Note: the PDK is modified. The flow below ran on IHP SG13G2 with a modified .lib file, in which the cells' delays, pin capacitances and power were randomly rescaled. The results are therefore not those of the original IHP SG13G2. The other PDK files (.lef, .gds, wire RC) are unchanged.

--- config.mk ---
export PLATFORM = ihp-sg13g2
export DESIGN_NAME = debounce_sync
export DESIGN_NICKNAME = d
export VERILOG_FILES = /design/src/rtl/debounce_sync.sv
export SDC_FILE = /design/constraint.sdc
export NUM_CORES = 1
export LEC_CHECK = 0
export BUFFER_PORTS_ARGS = -buffer_cell sg13g2_buf_2
export CORE_AREA = 18 18 81 84
export CTS_CLUSTER_DIAMETER = 60
export CTS_CLUSTER_SIZE = 7
export DETAILED_ROUTE_END_ITERATION = 10
export DIE_AREA = 0 0 99 102
export LIB_FILES = /design/modified/sg13g2_stdcell_typ_1p20V_25C.lib
export PLACE_DENSITY_LB_ADDON = 0.1
export SLEW_MARGIN = 20
export SYNTH_ARGS = -nofsm -noshare
export SYNTH_HDL_FRONTEND = slang
export SYNTH_SLANG_ARGS = --single-unit
--- constraint.sdc ---
create_clock -name clk -period 4.8 [get_ports clk]
set_input_delay 0.72 -clock clk [delete_from_list [all_inputs] [get_ports clk]]
set_output_delay 0.72 -clock clk [all_outputs]
set_load 0.02 [all_outputs]
--- src/rtl/debounce_sync.sv ---
// rtl/debounce_sync.sv - 2-FF synchronizer, debounce counter and rising-edge pulse for one button
module debounce_sync #(
    parameter int DEBOUNCE_CYCLES = 50000
) (
    input  logic clk,
    input  logic rst,
    input  logic raw,
    output logic level,
    output logic rise
);

    localparam int CNT_W = (DEBOUNCE_CYCLES > 2) ? $clog2(DEBOUNCE_CYCLES) : 1;
    localparam logic [CNT_W-1:0] CNT_LAST = CNT_W'(DEBOUNCE_CYCLES - 1);

    logic             sync1_q;
    logic             sync2_q;
    logic             level_q;
    logic             level_d;
    logic             rise_q;
    logic             rise_d;
    logic [CNT_W-1:0] cnt_q;
    logic [CNT_W-1:0] cnt_d;

    // Counter runs only while the synchronized input disagrees with the settled level;
    // the toggle edge also produces the registered rise pulse.
    always_comb begin
        level_d = level_q;
        rise_d  = 1'b0;
        cnt_d   = '0;
        if (sync2_q != level_q) begin
            if (cnt_q == CNT_LAST) begin
                level_d = ~level_q;
                rise_d  = ~level_q;
            end else begin
                cnt_d = cnt_q + 1'b1;
            end
        end
    end

    // Synchronizer chain plus debounce state.
    always_ff @(posedge clk or posedge rst) begin
        if (rst) begin
            sync1_q <= 1'b0;
            sync2_q <= 1'b0;
            level_q <= 1'b0;
            rise_q  <= 1'b0;
            cnt_q   <= '0;
        end else begin
            sync1_q <= raw;
            sync2_q <= sync1_q;
            level_q <= level_d;
            rise_q  <= rise_d;
            cnt_q   <= cnt_d;
        end
    end

    assign level = level_q;
    assign rise  = rise_q;

endmodule

--- ihp-sg13g2_excerpts/config.mk ---
# From ihp-sg13g2/config.mk (excerpt)
# A value set with ?= is a default, which the design's own settings replace.
export DONT_USE_CELLS += \
sg13g2_lgcp_1 \
sg13g2_sighold \
sg13g2_slgcp_1 \
sg13g2_dfrbp_2
export MIN_ROUTING_LAYER    ?= Metal2
export MAX_ROUTING_LAYER    ?= Metal5
--- ihp-sg13g2_excerpts/tech.lef ---
# From ihp-sg13g2/lef/sg13g2_tech.lef (excerpt)
LAYER Metal2
  TYPE ROUTING ;
  DIRECTION VERTICAL ;
  PITCH 0.48 ;
  WIDTH 0.20 ;
END Metal2
LAYER Metal3
  TYPE ROUTING ;
  DIRECTION HORIZONTAL ;
  PITCH 0.42 ;
  WIDTH 0.20 ;
END Metal3
LAYER Metal4
  TYPE ROUTING ;
  DIRECTION VERTICAL ;
  PITCH 0.48 ;
  WIDTH 0.20 ;
END Metal4
LAYER Metal5
  TYPE ROUTING ;
  DIRECTION HORIZONTAL ;
  PITCH 0.42 ;
  WIDTH 0.20 ;
END Metal5
# From ihp-sg13g2/lef/sg13g2_stdcell.lef (excerpt)
SITE CoreSite
  CLASS CORE ;
  SIZE 0.48 BY 3.78 ;
END CoreSite
--- ihp-sg13g2_excerpts/setRC.tcl ---
# From ihp-sg13g2/setRC.tcl (excerpt)
# kohm/um and pF/um, for estimates until the routed wires are extracted.
set_layer_rc -layer Metal2 -resistance 2.53519E-03 -capacitance 1.69121E-04
set_layer_rc -layer Metal3 -resistance 1.54329E-03 -capacitance 1.82832E-04
set_layer_rc -layer Metal4 -resistance 6.31424E-04 -capacitance 1.66454E-04
set_layer_rc -layer Metal5 -resistance 6.84051E-04 -capacitance 8.57431E-05
set_wire_rc -signal -resistance 2.07259E-03 -capacitance 1.73072E-04
set_wire_rc -clock -resistance 2.48603E-03 -capacitance 1.44812E-04
--- ihp-sg13g2_excerpts/modified/cells.lib ---
/* Modified .lib (not the original IHP SG13G2 values) */
/* An excerpt, not the whole library; the values are the modified ones that the flow read. Cells:
   for some kinds of gate, the type with the most instances after synthesis of the first run. It
   also covers part of the worst setup path after synthesis of the first run. Delay tables are given
   for some arcs of that path, cut to the rows and columns near its slews and loads. Further tables
   are examples, with their first few index points only. Everything else is left out. */
/* /design/modified/sg13g2_stdcell_typ_1p20V_25C.lib (modified) */
library (sg13g2_stdcell_typ_1p20V_25C) {
  delay_model : table_lookup;
  capacitive_load_unit (1,pf);
  leakage_power_unit : "1pW";
  time_unit : "1ns";
  voltage_unit : "1V";
  nom_voltage : 1.2;
  power_lut_template (POWER_7x7ds1) {
    variable_1 : input_transition_time;
    variable_2 : total_output_net_capacitance;
  }
  lu_table_template (TIMING_DELAY_7x7ds1) {
    variable_1 : input_net_transition;
    variable_2 : total_output_net_capacitance;
  }
  power_lut_template (passive_POWER_7x1ds1) {
    variable_1 : input_transition_time;
  }
  cell (sg13g2_buf_1) {
    area : 7.2576;
    cell_leakage_power : 57.3648;
    pin (X) {
      direction : "output";
      function : "A";
      timing () {
        related_pin : "A";
        timing_sense : positive_unate;
        timing_type : combinational;
        cell_rise (TIMING_DELAY_7x7ds1) {
          index_1 ("0.0186, 0.0966");
          index_2 ("0.001, 0.0234, 0.039");
          values ( \
            "0.0506949, 0.117621, 0.162069", \
            "0.0846338, 0.152213, 0.196733" \
          );
        }
      }
    }
    pin (A) {
      direction : "input";
      capacitance : 0.00285187;
    }
  }
  cell (sg13g2_dfrbpq_1) {
    area : 48.9888;
    cell_leakage_power : 398.202;
    pin (Q) {
      direction : "output";
      function : "IQ";
      timing () {
        related_pin : "CLK";
        timing_sense : non_unate;
        timing_type : rising_edge;
        cell_rise (TIMING_DELAY_7x7ds1) {
          index_1 ("0.0186, 0.0966");
          index_2 ("0.001, 0.0234");
          values ( \
            "0.253225, 0.358921", \
            "0.31409, 0.420717" \
          );
        }
      }
    }
    pin (CLK) {
      direction : "input";
      capacitance : 0.00274198;
      internal_power () {
        rise_power (passive_POWER_7x1ds1) {
          index_1 ("0.0186, 0.0966");
          values ( \
            "0.0109363, 0.0105539" \
          );
        }
      }
    }
    pin (D) {
      direction : "input";
      capacitance : 0.00140542;
    }
    pin (RESET_B) {
      direction : "input";
      capacitance : 0.00503579;
    }
    ff (IQ,IQN) {
      clear : "RESET_B'";
      clocked_on : "CLK";
      next_state : "D";
    }
  }
  cell (sg13g2_inv_1) {
    area : 5.4432;
    cell_leakage_power : 57.3329;
    pin (Y) {
      direction : "output";
      function : "!(A)";
      timing () {
        related_pin : "A";
        timing_sense : negative_unate;
        timing_type : combinational;
        cell_rise (TIMING_DELAY_7x7ds1) {
          index_1 ("0.0186, 0.0966, 0.174");
          index_2 ("0.001, 0.0234");
          values ( \
            "0.0337261, 0.139231", \
            "0.0653268, 0.208902", \
            "0.0811133, 0.264089" \
          );
        }
      }
    }
    pin (A) {
      direction : "input";
      capacitance : 0.00346961;
    }
  }
  cell (sg13g2_mux2_1) {
    area : 18.144;
    cell_leakage_power : 133.023;
    pin (X) {
      direction : "output";
      function : "(!S*A0)+(S*A1)";
      timing () {
        related_pin : "A0";
        timing_sense : positive_unate;
        timing_type : combinational;
        cell_rise (TIMING_DELAY_7x7ds1) {
          index_1 ("0.0186, 0.0966");
          index_2 ("0.001, 0.0234");
          values ( \
            "0.104202, 0.197346", \
            "0.151042, 0.244625" \
          );
        }
      }
    }
    pin (A0) {
      direction : "input";
      capacitance : 0.00266933;
    }
    pin (A1) {
      direction : "input";
      capacitance : 0.00276923;
    }
    pin (S) {
      direction : "input";
      capacitance : 0.0048483;
    }
  }
  cell (sg13g2_nand4_1) {
    area : 10.8864;
    cell_leakage_power : 58.606;
    pin (Y) {
      direction : "output";
      function : "!(A*B*C*D)";
      timing () {
        related_pin : "A";
        timing_sense : negative_unate;
        timing_type : combinational;
        cell_fall (TIMING_DELAY_7x7ds1) {
          index_1 ("0.0186, 0.0966, 0.174");
          index_2 ("0.001, 0.0234");
          values ( \
            "0.0777134, 0.321246", \
            "0.113266, 0.366521", \
            "0.138316, 0.411733" \
          );
        }
      }
    }
    pin (A) {
      direction : "input";
      capacitance : 0.00384718;
    }
    pin (B) {
      direction : "input";
      capacitance : 0.00403386;
    }
    pin (C) {
      direction : "input";
      capacitance : 0.00405895;
    }
    pin (D) {
      direction : "input";
      capacitance : 0.00401912;
    }
  }
  cell (sg13g2_nor2_1) {
    area : 7.2576;
    cell_leakage_power : 45.6079;
    pin (Y) {
      direction : "output";
      function : "!(A+B)";
      timing () {
        related_pin : "A";
        timing_sense : negative_unate;
        timing_type : combinational;
        cell_fall (TIMING_DELAY_7x7ds1) {
          index_1 ("0.174, 0.3294");
          index_2 ("0.001, 0.0234");
          values ( \
            "0.0718339, 0.171337", \
            "0.0936261, 0.229014" \
          );
        }
      }
      internal_power () {
        related_pin : "B";
        rise_power (POWER_7x7ds1) {
          index_1 ("0.0186, 0.0966");
          index_2 ("0.001, 0.0234");
          values ( \
            "0.00208262, 0.00247215", \
            "0.00200484, 0.002236" \
          );
        }
      }
    }
    pin (A) {
      direction : "input";
      capacitance : 0.00276702;
    }
    pin (B) {
      direction : "input";
      capacitance : 0.00265634;
    }
  }
  cell (sg13g2_o21ai_1) {
    area : 9.072;
    cell_leakage_power : 65.8528;
    pin (Y) {
      direction : "output";
      function : "!((A1+A2)*B1)";
      timing () {
        related_pin : "A1";
        timing_sense : negative_unate;
        timing_type : combinational;
        cell_rise (TIMING_DELAY_7x7ds1) {
          index_1 ("0.0966, 0.174");
          index_2 ("0.001, 0.0234");
          values ( \
            "0.115371, 0.309799", \
            "0.1378, 0.343356" \
          );
        }
      }
    }
    pin (A1) {
      direction : "input";
      capacitance : 0.00367499;
    }
    pin (A2) {
      direction : "input";
      capacitance : 0.00364125;
    }
    pin (B1) {
      direction : "input";
      capacitance : 0.0034985;
    }
  }
  cell (sg13g2_or4_1) {
    area : 14.5152;
    cell_leakage_power : 54.608;
    pin (X) {
      direction : "output";
      function : "(A+B+C+D)";
      timing () {
        related_pin : "C";
        timing_sense : positive_unate;
        timing_type : combinational;
        cell_fall (TIMING_DELAY_7x7ds1) {
          index_1 ("0.174, 0.3294");
          index_2 ("0.001, 0.0234, 0.039");
          values ( \
            "0.328376, 0.464099, 0.52828", \
            "0.380731, 0.521045, 0.586252" \
          );
        }
      }
    }
    pin (A) {
      direction : "input";
      capacitance : 0.00295015;
    }
    pin (B) {
      direction : "input";
      capacitance : 0.00284675;
    }
    pin (C) {
      direction : "input";
      capacitance : 0.0028094;
    }
    pin (D) {
      direction : "input";
      capacitance : 0.00271581;
    }
  }
  cell (sg13g2_xnor2_1) {
    area : 14.5152;
    cell_leakage_power : 149.971;
    pin (Y) {
      direction : "output";
      function : "!(A^B)";
      timing () {
        related_pin : "A";
        timing_sense : non_unate;
        timing_type : combinational;
        cell_rise (TIMING_DELAY_7x7ds1) {
          index_1 ("0.0186, 0.0966, 0.174");
          index_2 ("0.001, 0.0234, 0.039");
          values ( \
            "0.084314, 0.288943, 0.428338", \
            "0.127004, 0.338804, 0.478762", \
            "0.153523, 0.381869, 0.523037" \
          );
        }
      }
      internal_power () {
        related_pin : "B";
        rise_power (POWER_7x7ds1) {
          index_1 ("0.0186, 0.0966, 0.174");
          index_2 ("0.001, 0.0234, 0.039");
          values ( \
            "0.00723874, 0.00720866, 0.00704443", \
            "0.0069319, 0.00707536, 0.0070405", \
            "0.00693698, 0.00708804, 0.007038" \
          );
        }
      }
    }
    pin (A) {
      direction : "input";
      capacitance : 0.00550935;
    }
    pin (B) {
      direction : "input";
      capacitance : 0.00498654;
    }
  }
}
(results with the modified .lib)
# [Word level (Yosys, flattened, before mapping)]
# Cells that the tools add are included.
[word_totals] output_inout_bits=2 reg_bits=20 in_bits=3 elab_cells=14
[op_classes] add_sub_neg=1 eq_ne=2 n_reduce_logical=1 n_mux=4 bitwise_logic=1
[ops] cell="$mux W16" n=2
[ops] cell="$add A16 B1 Y16 const B" n=1
[ops] cell="$eq A16 B16 Y1 const B" n=1
[ops] cell="$mux W1" n=2
[ops] cell="$reduce_and A2 Y1" n=1
[ops] cell="$ne A1 B1 Y1" n=1
[ops] cell="$not A1 Y1" n=1

# [Depth between registers and ports, before layout]
# Gate-level depths: netlist of the first run.
[logic_depth] word_depth=3 ltp_mapped=5 mapped_depth_nobuf=4

# [Least setup slack after synthesis of the first run]
# No wires, ideal clock.
[synth_path] kind="reg-to-reg" startpoint="reg cnt_q[0]" endpoint="reg cnt_q[14]" setup_ps=212 path_buffers=0 path_stages_with_launch=5 period_less_slack_ps=1519 slack_ps=3281 arrival_time_ps=1307 required_ps=4588 path_cell_list="dfrbpq_1 > nand4_1 > or4_1 > o21ai_1 > nor2_1"
[synth_via] elab_chain_len=3 elab_cells_between_ends=4 classes_between="add/sub: 1; eq/ne: 1; mux: 2"
[synth_rtl] element="start: declaration" line_no="21" rtl="logic [CNT_W-1:0] cnt_q;"
[synth_rtl] element="start signal: assignment" line_no="53" rtl="cnt_q <= cnt_d;"
[synth_rtl] element="$add A16 B1 Y16 or $eq A16 B16 Y1 (tied branches)" line_no="35, 31"
[synth_rtl] element="$mux W16 *" line_no="31" rtl="if (cnt_q == CNT_LAST) begin"
[synth_rtl] element="$mux W16 *" line_no="30" rtl="if (sync2_q != level_q) begin"
[synth_rtl] element="named net cnt_d[14]" line_no="22" rtl="logic [CNT_W-1:0] cnt_d;"
# Mark *: on every way through the listed nets, which the timed path passes. The rest lies on a longest branch.
# A chain may end at the register's enable or synchronous reset.

# [Worst setup path in the final report of the first run]
[layout_path] startpoint="reg cnt_q[0]" endpoint="reg cnt_q[15]"
# The elaborated chain is that of the path after synthesis.

# [The excerpt's cells in the synthesized netlist of the first run]
[synth_cell_usage] cell="dfrbpq_1" n=20 total_area_um2=979.8
[synth_cell_usage] cell="nor2_1" n=20 total_area_um2=145.2
[synth_cell_usage] cell="xnor2_1" n=14 total_area_um2=203.2
[synth_cell_usage] cell="inv_1" n=7 total_area_um2=38.1
[synth_cell_usage] cell="nand4_1" n=4 total_area_um2=43.5
[synth_cell_usage] cell="or4_1" n=2 total_area_um2=29.0
[synth_cell_usage] cell="buf_1" n=2 total_area_um2=14.5
[synth_cell_usage] cell="mux2_1" n=1 total_area_um2=18.1
[synth_cell_usage] cell="o21ai_1" n=1 total_area_um2=9.1
[synth_cell_usage] cell="other types (7)" n=21 total_area_um2=203.2
[synth_cell_usage] cell="all cells" n=92 total_area_um2=1683.8

# [Worst setup path after synthesis of the first run, arc by arc]
# No wires, ideal clock.
[synth_path_start] kind="reg-to-reg" launch_clock_arrival_ns=0.0000
[synth_arcs] cell="dfrbpq_1" pins="CLK->Q" edge_in_out="rise->rise" in_slew_ns=0.0000 fanout=5 load_cap_pF=0.0200 cell_delay_ns=0.3282 out_arrival_ns=0.3282
[synth_arcs] cell="nand4_1" pins="A->Y" edge_in_out="rise->fall" in_slew_ns=0.1459 fanout=4 load_cap_pF=0.0111 cell_delay_ns=0.2488 out_arrival_ns=0.5770
[synth_arcs] cell="or4_1" pins="C->X" edge_in_out="fall->fall" in_slew_ns=0.2305 fanout=3 load_cap_pF=0.0091 cell_delay_ns=0.3968 out_arrival_ns=0.9738
[synth_arcs] cell="o21ai_1" pins="A1->Y" edge_in_out="fall->rise" in_slew_ns=0.0985 fanout=6 load_cap_pF=0.0164 cell_delay_ns=0.2502 out_arrival_ns=1.2240
[synth_arcs] cell="nor2_1" pins="A->Y" edge_in_out="rise->fall" in_slew_ns=0.2410 fanout=1 load_cap_pF=0.0014 cell_delay_ns=0.0834 out_arrival_ns=1.3074
[synth_path_end] arrival_time_ns=1.3074 required_ns=4.5879 slack_ns=3.2805

(results with the modified .lib)
==> impl_metrics.json, run 1 <==
{
  "run_status": "finished, final reports clean",
  "setup_viol": 0,
  "min_period_ps": 1896,
  "cp_slowest_cell": "or4_1",
  "nets": 109,
  "syn_area_per_cell_um2": 18.30,
  "cp-end-kind": "flip-flop",
  "slew_headroom": 0.8133,
  "grt_pass1_vias": 642,
  "worstMarginPinSlew_ps": 468.2,
  "finalHoldViolations": 0,
  "reg2regPathDepth": 4,
  "cts-htree-levels": 2,
  "clk_latency_ps": 200,
  "layout_worst_path_cycle_share": 0.3950,
  "crit_type": "reg2reg",
  "dr_wl_metal3_um": 882,
  "first_pass_iters": 4,
  "dieArea_um2": 10100,
  "cp_slowest_stage_delay_ps": 460,
  "die_h_um": 102,
  "antenna_found_initial": 0,
  "rsz0062_at_grt": "no",
  "cts-buffers-inserted": 5,
  "critical_path_required_ps": 4790,
  "fmax_mhz": 527.5,
  "p_leak_nw": 90.36,
  "cp_max_fo": 6,
  "first_iter_violations": 19,
  "cp_data_arrival_time_ps": 1890,
  "powerDensity_nw_per_um2": 159.9,
  "path_clk_slew_ps": 60,
  "routed_via_density": 5.971,
  "postCtsResizedCells": 0,
  "worstHoldStart": "sync1_q",
  "yosys.area.top_type": "dfrbpq_1",
  "wl_um": 1998,
  "final_util": 0.4457,
  "cts_buffer_depth": 2,
  "cts.sinks": 20,
  "yosys_warnings": 1,
  "r2r_end": "cnt_q[15]",
  "path_delay_family": "simple AND/OR/NAND/NOR gates",
  "grt_pass1_wl_um": 3549,
  "finClkSkew_ps": 5.526,
  "wl_per_cell_um": 19.21,
  "io_pins": 5,
  "grt.overflow.total": 0,
  "gp_congestion": 0.4355,
  "synth_area_um2": 1684,
  "vias": 621,
  "metal4WireLength_um": 44,
  "die_x_um": 99,
  "track_usage": 0.03327,
  "synth_area_leaders": "dfrbpq_1 (58%), xnor2_1 (12%), nor2_1 (8.6%), nor4_1 (3.2%), nand4_1 (2.6%)",
  "ys_seq_area_frac": 0.5819,
  "cp-start-kind": "flip-flop",
  "yosysUniqueCellTypes": 16,
  "hold_depth": 0,
  "drive_above_1_share": 0.08654,
  "drc_errors": 0,
  "clockRootBuffer": "buf_2",
  "hold_path_class": "reg2reg",
  "yosysTopAreaCellShare": 0.5819,
  "ff2ff_setup_slack_ps": 2900,
  "r2r-start": "cnt_q[0]",
  "postRouteAntennaNets": 0,
  "cts_setup_buffers": 0,
  "synth_ff_type": "dfrbpq_1",
  "top_layer": "Metal4",
  "n_tap_cell": 0,
  "dp_hpwl_um": 1531,
  "numPortBuffers": 4,
  "diodes": 0,
  "hold_end": "sync2_q",
  "setup_tns_ps": 0,
  "drv_cap": 0,
  "wl_metal2_um": 1071,
  "syn2layout_area_growth_pct": 6.142,
  "grt_max_degree": 9,
  "cts_hold_buf": 0,
  "n_fill_cell": 241,
  "vdd_ir_drop_max_v": 0.0006470,
  "tritoncts": "done",
  "ys_seq_elements": 20,
  "power_w": 0.0002857,
  "drv_fanout": 0,
  "path_buf_inv": 0,
  "yosys-top-cells-count": "dfrbpq_1 (20), nor2_1 (20), xnor2_1 (14), inv_1 (7), nor4_1 (5)",
  "start_util": 0.4199,
  "worstPathCellList": "nand4_1 > or4_1 > o21ai_1 > nor2_1",
  "synth_nets": 95,
  "slew_violations": 0,
  "syn-instance-count": 92,
  "core_area_um2": 4010,
  "rows": 17
}
-- worst max path at each step --
stage	from	end	slack, ps	cells past startpoint
floorplan	rst	cnt_q[0]	3110	1
global placement	cnt_q[0]	cnt_q[6]	3020	4
detailed placement	cnt_q[0]	cnt_q[6]	2920	4
CTS	cnt_q[0]	cnt_q[15]	2900	4
global route	cnt_q[0]	cnt_q[14]	2700	4
finish	cnt_q[0]	cnt_q[15]	2900	4
-- stage by stage --
| stage | hold slack [ps] | setup slack [ps] | instance area, um^2 | std cells |
|---|---|---|---|---|
| floorplan | 302.3 | 3114 | 1684 | 92 |
| global placement | 305.1 | 3021 | 1742 | 99 |
| detailed placement | 305.0 | 2921 | 1742 | 99 |
| CTS | 332.8 | 2901 | 1787 | 104 |
| global route | 352.5 | 2702 | 1787 | 104 |
| finish | 329.6 | 2904 | 1787 | 104 |
-- worst register-to-register path, delay by kind of cell (launching register included) --
kind | cells | stage delay (ps)
flops | 1 | 400
simple gates | 3 | 980
compound gates | 1 | 310
-- logic make-up (layout without fill, tap and decap cells) --
| group | Yosys count | after routing | share of synthesized area |
|---|---|---|---|
| xor+xnor | 16 | 16 | 0.1379 |
| simple gates | 45 | 45 | 0.2328 |
| mux | 1 | 1 | 0.01078 |
| buf+inv | 9 | 21 | 0.03125 |
| compound gates | 1 | 1 | 0.005388 |
| flops | 20 | 20 | 0.5819 |
-- per-layer routing --
layer,vias up,global-route usage
Metal3,8,0.05425
Metal2,270,0.08134
Metal4,0,0
Metal1,343,-
Metal5,-,0
-- flip-flops by register name, indices dropped and copies added, names as in the netlist --
register,flops
rise,1
sync1_q,1
cnt_q,16
level,1
sync2_q,1
-- power by group --
group           total [W]  internal, W  switching [W]
sequential       0.000226     0.000224     0.00000180
combinational  0.00000615   0.00000215     0.00000399
clock           0.0000536    0.0000211      0.0000324
total            0.000286     0.000247      0.0000382
-- layout make-up --
type,count,area [um^2],area share
Sequential cell,20,979.8,0.5482
Multi-Input combinational cell,63,651.4,0.3645
Timing Repair Buffer,9,72.58,0.04061
Clock buffer,5,45.36,0.02538
Inverter,7,38.10,0.02132
-- cells in the final DEF, fill, tap and decap left out --
master	instances
mux2_1	1
or4_1	2
nor4_1	5
inv_1	7
xnor2_1	14
nand4_1	4
nor2_1	20
or2_1	2
buf_2	9
xor2_1	2
nand2_1	4
nand3_1	3
nor3_1	4
buf_1	5
o21ai_1	1
dfrbpq_1	20
nand2b_1	1
No activity file was read; power rests on OpenSTA's default activity.
==> inputs of run 2 (changes only) <==
--- a/config.mk
+++ b/config.mk
@@ -5,6 +5,7 @@
 export SDC_FILE = /design/constraint.sdc
 export NUM_CORES = 1
 export LEC_CHECK = 0
+export ABC_AREA = 1
 export BUFFER_PORTS_ARGS = -buffer_cell sg13g2_buf_2
 export CORE_AREA = 18 18 81 84
 export CTS_CLUSTER_DIAMETER = 60
==> constraint.sdc (replaced) <==
create_clock -name clk -period 1.62 [get_ports clk]
set_input_delay 0.243 -clock clk [delete_from_list [all_inputs] [get_ports clk]]
set_output_delay 0.243 -clock clk [all_outputs]
set_load 0.02 [all_outputs]
(results with the modified .lib)
==> run 2 against run 1 <==
Core utilization is 2.8 points higher. Critical endpoint unchanged. Largest power group unchanged. Critical path type unchanged. Critical path depth is 5 higher. The run now ends with setup timing unresolved. Final cell count is 18% higher.
==> impl_metrics.json, run 2 <==
{
  "synth_comb_area_leader": "simple AND/OR/NAND/NOR gates",
  "diodes": 0,
  "wl_um": 2317,
  "rsz0062_at_grt": "yes",
  "cp-startpoint": "cnt_q[2]",
  "top_layer": "Metal4",
  "start_util": 0.4109,
  "core_area_um2": 4010,
  "r2r_end": "cnt_q[15]",
  "cts.sinks": 20,
  "slew_headroom": 0.9093,
  "grt.overflow.total": 0,
  "muxShareOfSynthArea": 0,
  "yosysUniqueCellTypes": 16,
  "slew_violations": 0,
  "yosys.area.top_type": "dfrbpq_1",
  "ys_seq_elements": 20,
  "synth_area_um2": 1647,
  "crit_type": "reg2reg",
  "grt_max_degree": 9,
  "final_util": 0.4738,
  "violations": "setup timing",
  "synth_ff_type": "dfrbpq_1",
  "vias": 676,
  "cts-buffers-inserted": 5,
  "synth_xor_area_frac": 0.008811,
  "wl_metal2_um": 1298,
  "crit_end": "cnt_q[15]",
  "tritoncts": "done",
  "vdd_ir_drop_max_v": 0.002990,
  "layout_common_cells": "nor2_1 (18), inv_1 (16), buf_1 (16), dfrbpq_1 (15), nor3_1 (14)",
  "clockRootBuffer": "buf_2",
  "n_tap_cell": 0,
  "layout_commonest_cell": "nor2_1",
  "n_fill_cell": 240,
  "fmax_mhz": 603.5,
  "yosys_warnings": 1,
  "first_pass_iters": 4,
  "hold_depth": 1,
  "track_usage": 0.03765,
  "synth_area_leaders": "dfrbpq_1 (59%), nor2_1 (9.3%), nor3_1 (8.8%), inv_1 (5.3%), nor4_2 (4.0%)",
  "gp_congestion": 0.4502,
  "dieArea_um2": 10100,
  "rows": 17,
  "syn2layout_area_growth_pct": 15.31,
  "clk_latency_ps": 210,
  "path_clk_slew_ps": 60,
  "antenna_found_initial": 0,
  "reg2regPathDepth": 9,
  "ys_seq_area_frac": 0.5947,
  "nets": 128,
  "powerDensity_nw_per_um2": 451.4,
  "grt_pass1_vias": 717,
  "synth_compound_area_frac": 0.01101,
  "first_iter_violations": 29,
  "layout_setup_ws_ps": -36.92,
  "hold_path_class": "in2reg",
  "cts-htree-levels": 2,
  "cp-start-kind": "flip-flop",
  "synthSimpleGateAreaFrac": 0.3172,
  "dr_wl_metal3_um": 977,
  "io_pins": 5,
  "largest_reg_flops": 16,
  "setup_viol": 2,
  "cts_buffer_depth": 2,
  "p_leak_nw": 86.69,
  "syn_area_per_cell_um2": 16.98,
  "cp_data_arrival_time_ps": 1700,
  "wl_per_cell_um": 18.84,
  "layout_worst_path_cycle_share": 1.023,
  "dp_hpwl_um": 1723,
  "metal4WireLength_um": 42,
  "worstMarginPinSlew_ps": 227.5,
  "cp_max_fo": 3,
  "drive_above_1_share": 0.2764,
  "min_period_ps": 1657,
  "finalHoldViolations": 0,
  "die_x_um": 99,
  "ff2ff_setup_slack_ps": -40,
  "numPortBuffers": 4,
  "die_h_um": 102,
  "postRouteAntennaNets": 0,
  "finClkSkew_ps": 9.299,
  "syn-instance-count": 97,
  "yosysTopAreaCellShare": 0.5947,
  "drv_cap": 0,
  "r2r-start": "cnt_q[2]",
  "grt_pass1_wl_um": 3981,
  "routed_via_density": 5.496,
  "synth_nets": 100,
  "drc_errors": 0,
  "regMostFlops": "cnt_q",
  "run_status": "finished with violations",
  "yosys-top-cells-count": "nor2_1 (21), dfrbpq_1 (20), inv_1 (16), nor3_1 (16)",
  "yosysMostFrequentCell": "nor2_1",
  "drv_fanout": 0,
  "power_w": 0.0008575,
  "critical_path_required_ps": 1660,
  "cp-end-kind": "flip-flop"
}
[run 2: timing repair]
action | 4_1_cts | 5_1_grt
hold buffers | 0 | 0
setup endpoints to repair | 3 | 8
hold endpoints to repair | 0 | 0
gates resized for setup | 4 | 8
pin swaps | 2 | 0
setup buffers | 3 | 2
[run 2: cell type report]
cell class	count	area, um^2	area share
timing repair buffer	22	170.6	0.08978
inverter	18	105.2	0.05540
multi-input combinational	58	589.7	0.3104
sequential	20	988.8	0.5205
clock buffer	5	45.36	0.02388
[run 2: cells by family after synthesis]
group | count (synthesis)
xor gates and xnor gates | 1
buffers and inverters | 19
DFF | 20
AOI/OAI and AO/OA | 2
and+or+nand+nor | 55
[run 2: worst min-delay path by stage]
stage | start | endpoint
global placement | sync1_q | sync2_q
global route | raw | sync1_q
floorplan | raw | sync1_q
finish | raw | sync1_q
detailed placement | sync1_q | sync2_q
CTS | raw | sync1_q
[run 2: metal layers]
layer	GRT usage	vias up
Metal4	0.001410	0
Metal1	-	379
Metal5	0	-
Metal3	0.05946	10
Metal2	0.09309	287
[run 2: metrics by stage]
step                      hold WS [ps]  worst slack, ps  setup TNS [ps]  std cells  instance area, um^2
after global routing             108.5           -194.8          -720.0        123                 1900
after CTS                        134.2           -50.62          -95.41        122                 1862
after floorplan                  295.2            12.86               0         97                 1647
after global placement           306.1           -20.73          -32.57        114                 1782
final                            137.8           -36.92          -56.16        123                 1900
after detailed placement         311.0           -84.38          -138.3        114                 1782
[run 2: worst max-delay path, cell delays in order, from the launching register on]
cell and delay, ps:
dfrbpq_2 340, inv_4 60, nor4_2 210, nand2_2 120, nor4_2 170, nand2_2 160
nor3_2 170, nand2_2 110, nor3_2 100, nor3_2 50
[run 2: report_power, final]
group / internal, W / switching, W
logic: 0.00000750 / 0.0000148
registers: 0.000664 / 0.00000331
clock network: 0.0000625 / 0.000105
total: 0.000734 / 0.000123
==> inputs of run 3 (changes only) <==
--- a/config.mk
+++ b/config.mk
@@ -12,6 +12,7 @@
 export CTS_CLUSTER_SIZE = 7
 export DETAILED_ROUTE_END_ITERATION = 10
 export DIE_AREA = 0 0 99 102
+export HOLD_SLACK_MARGIN = 0.15
 export LIB_FILES = /design/modified/sg13g2_stdcell_typ_1p20V_25C.lib
 export PLACE_DENSITY_LB_ADDON = 0.1
 export SLEW_MARGIN = 20
(results with the modified .lib)
==> run 3 against run 2 <==
The flow still finishes with violations (setup timing). Sequential power hardly changed. Combinational power is 7% higher. Fmax is 0.19% higher. Sequential share of layout area is 0.44 points lower. Global-route usage hardly changed. Wire length is 0.86% higher. Flip-flop and latch count stayed put. Die area stayed put. Critical path type unchanged. Largest cell class unchanged.
==> impl_metrics.json, run 3 (synthesis results as in run 2) <==
{
  "sequentialPowerShare": 0.777,
  "drv_cap": 0,
  "first_iter_violations": 38,
  "pwr-share-comb": 0.028,
  "drv_fanout": 0,
  "cts-buffers-inserted": 5,
  "vdd_ir_drop_max_v": 0.002990,
  "cp_data_arrival_time_ps": 1690,
  "grt.overflow.total": 0,
  "routed_via_density": 5.468,
  "layout_worst_path_cycle_share": 1.021,
  "layout_setup_ws_ps": -33.85,
  "finalHoldViolations": 0,
  "n_tap_cell": 0,
  "worstMarginPinSlew_ps": 227.5,
  "start_util": 0.4109,
  "regMostFlops": "cnt_q",
  "first_pass_iters": 4,
  "violations": "setup timing",
  "largest_reg_flops": 16,
  "grt_max_degree": 9,
  "wl_metal2_um": 1315,
  "grt_pass1_wl_um": 4024,
  "slew_headroom": 0.9093,
  "cts.sinks": 20,
  "diodes": 0,
  "critical_path_required_ps": 1660,
  "cp-start-kind": "flip-flop",
  "antenna_found_initial": 0,
  "wl_um": 2337,
  "post_dp_cell_area_um2": 1782,
  "fmax_mhz": 604.7,
  "p_leak_nw": 86.17,
  "wl_per_cell_um": 18.85,
  "n_fill_cell": 239,
  "tritoncts": "done",
  "cts_buffer_depth": 2,
  "syn2layout_area_growth_pct": 16.30,
  "cp-end-kind": "flip-flop",
  "die_x_um": 99,
  "core_area_um2": 4010,
  "path_clk_slew_ps": 60,
  "cts-htree-levels": 2,
  "layout_commonest_cell": "nor2_1",
  "layout_common_cells": "nor2_1 (18), inv_1 (16), buf_1 (16), dfrbpq_1 (15), nor3_1 (14)",
  "p_sw_frac": 0.1438,
  "finClkSkew_ps": 9.627,
  "drive_above_1_share": 0.2742,
  "numPortBuffers": 4,
  "p_sw_w": 0.0001236,
  "gp_congestion": 0.4502,
  "die_h_um": 102,
  "clockRootBuffer": "buf_2",
  "track_usage": 0.03796,
  "crit_type": "reg2reg",
  "dieArea_um2": 10100,
  "grt_pass1_vias": 722,
  "dr_wl_metal3_um": 979,
  "p_int_w": 0.0007355,
  "setup_viol": 2,
  "run_status": "finished with violations",
  "vias": 678,
  "nets": 129,
  "drc_errors": 0,
  "metal4WireLength_um": 42,
  "p_clk_frac": 0.195,
  "cp_max_fo": 3,
  "powerDensity_nw_per_um2": 448.4,
  "hold_path_class": "reg2reg",
  "rows": 17,
  "postRouteAntennaNets": 0,
  "slew_violations": 0,
  "power_w": 0.0008592,
  "clk_latency_ps": 210,
  "io_pins": 5,
  "dp_hpwl_um": 1723,
  "min_period_ps": 1654,
  "rsz0062_at_grt": "yes",
  "postLayoutCellArea_um2": 1916
}
==> run 3: cell types whose count changed in the layout (fill, tap and decap cells not counted) <==
cell / before / now
dlygate4sd3_1: 0 / 1
==> run 3: worst max-delay path: stages (launching register included) <==
cell	delay (ps)
dfrbpq_2	340
inv_4	60
nor4_2	210
nand2_2	120
nor4_2	170
nand2_2	150
nor3_2	170
nand2_2	110
nor3_2	100
nor3_2	50
==> run 3: area by class of cell <==
class	instances	area, um^2	area share
timing repair buffer	23	186.9	0.09754
sequential	20	988.8	0.5161
multi-input combinational	58	589.7	0.3078
inverter	18	105.2	0.05492
clock buffer	5	45.36	0.02367
==> run 3: layer usage <==
layer   GRT usage  vias up  part of all wire
Metal4   0.001410        0             0.018
Metal3    0.05983       10              0.42
Metal5          0        -                 0
Metal1          -      381                 -
Metal2    0.09403      287              0.56
==> run 3: timing repair <==
action | in CTS | in global routing
endpoints found under the setup margin | 3 | 8
pin swaps | 2 | 0
resized for setup | 4 | 8
hold endpoints to repair | 1 | 0
hold buffers | 1 | 0
setup buffers | 3 | 2
==> run 3: path summary, 6_finish.rpt <==
path / startpoint / slack, ps / end / cells past startpoint
min in group asynchronous: rst / 520 / cnt_q[10] / 2
max in group asynchronous: rst / 780 / cnt_q[13] / 3
min reg2reg: sync1_q / 330 / sync2_q / 0
min: sync1_q / 330 / sync2_q / 0
max reg2reg: cnt_q[2] / -30 / cnt_q[15] / 9
max: cnt_q[2] / -30 / cnt_q[15] / 9
==> run 3: stage by stage <==
step | TNS [ps] | worst slack [ps] | utilization | hold WS, ps | std cells
CTS | -95.41 | -50.62 | 0.4683 | 335.7 | 123
finish | -49.99 | -33.85 | 0.4778 | 331.9 | 124
global placement | -32.57 | -20.73 | 0.4443 | 306.1 | 114
global route | -720.0 | -194.8 | 0.4778 | 352.9 | 124
detailed placement | -138.3 | -84.38 | 0.4443 | 311.0 | 114
floorplan | 0 | 12.86 | - | 295.2 | 97
==> run 3: power by group through the flow <==
stage / Sequential (W) / Combinational, W / Clock, W
final: 0.000667 / 0.0000238 / 0.000168
after global routing: 0.000666 / 0.0000273 / 0.000192
after CTS: 0.000666 / 0.0000230 / 0.000172
after detailed placement: 0.000677 / 0.0000215 / 0
after global placement: 0.000677 / 0.0000213 / 0
after floorplan: 0.000677 / 0.0000117 / 0
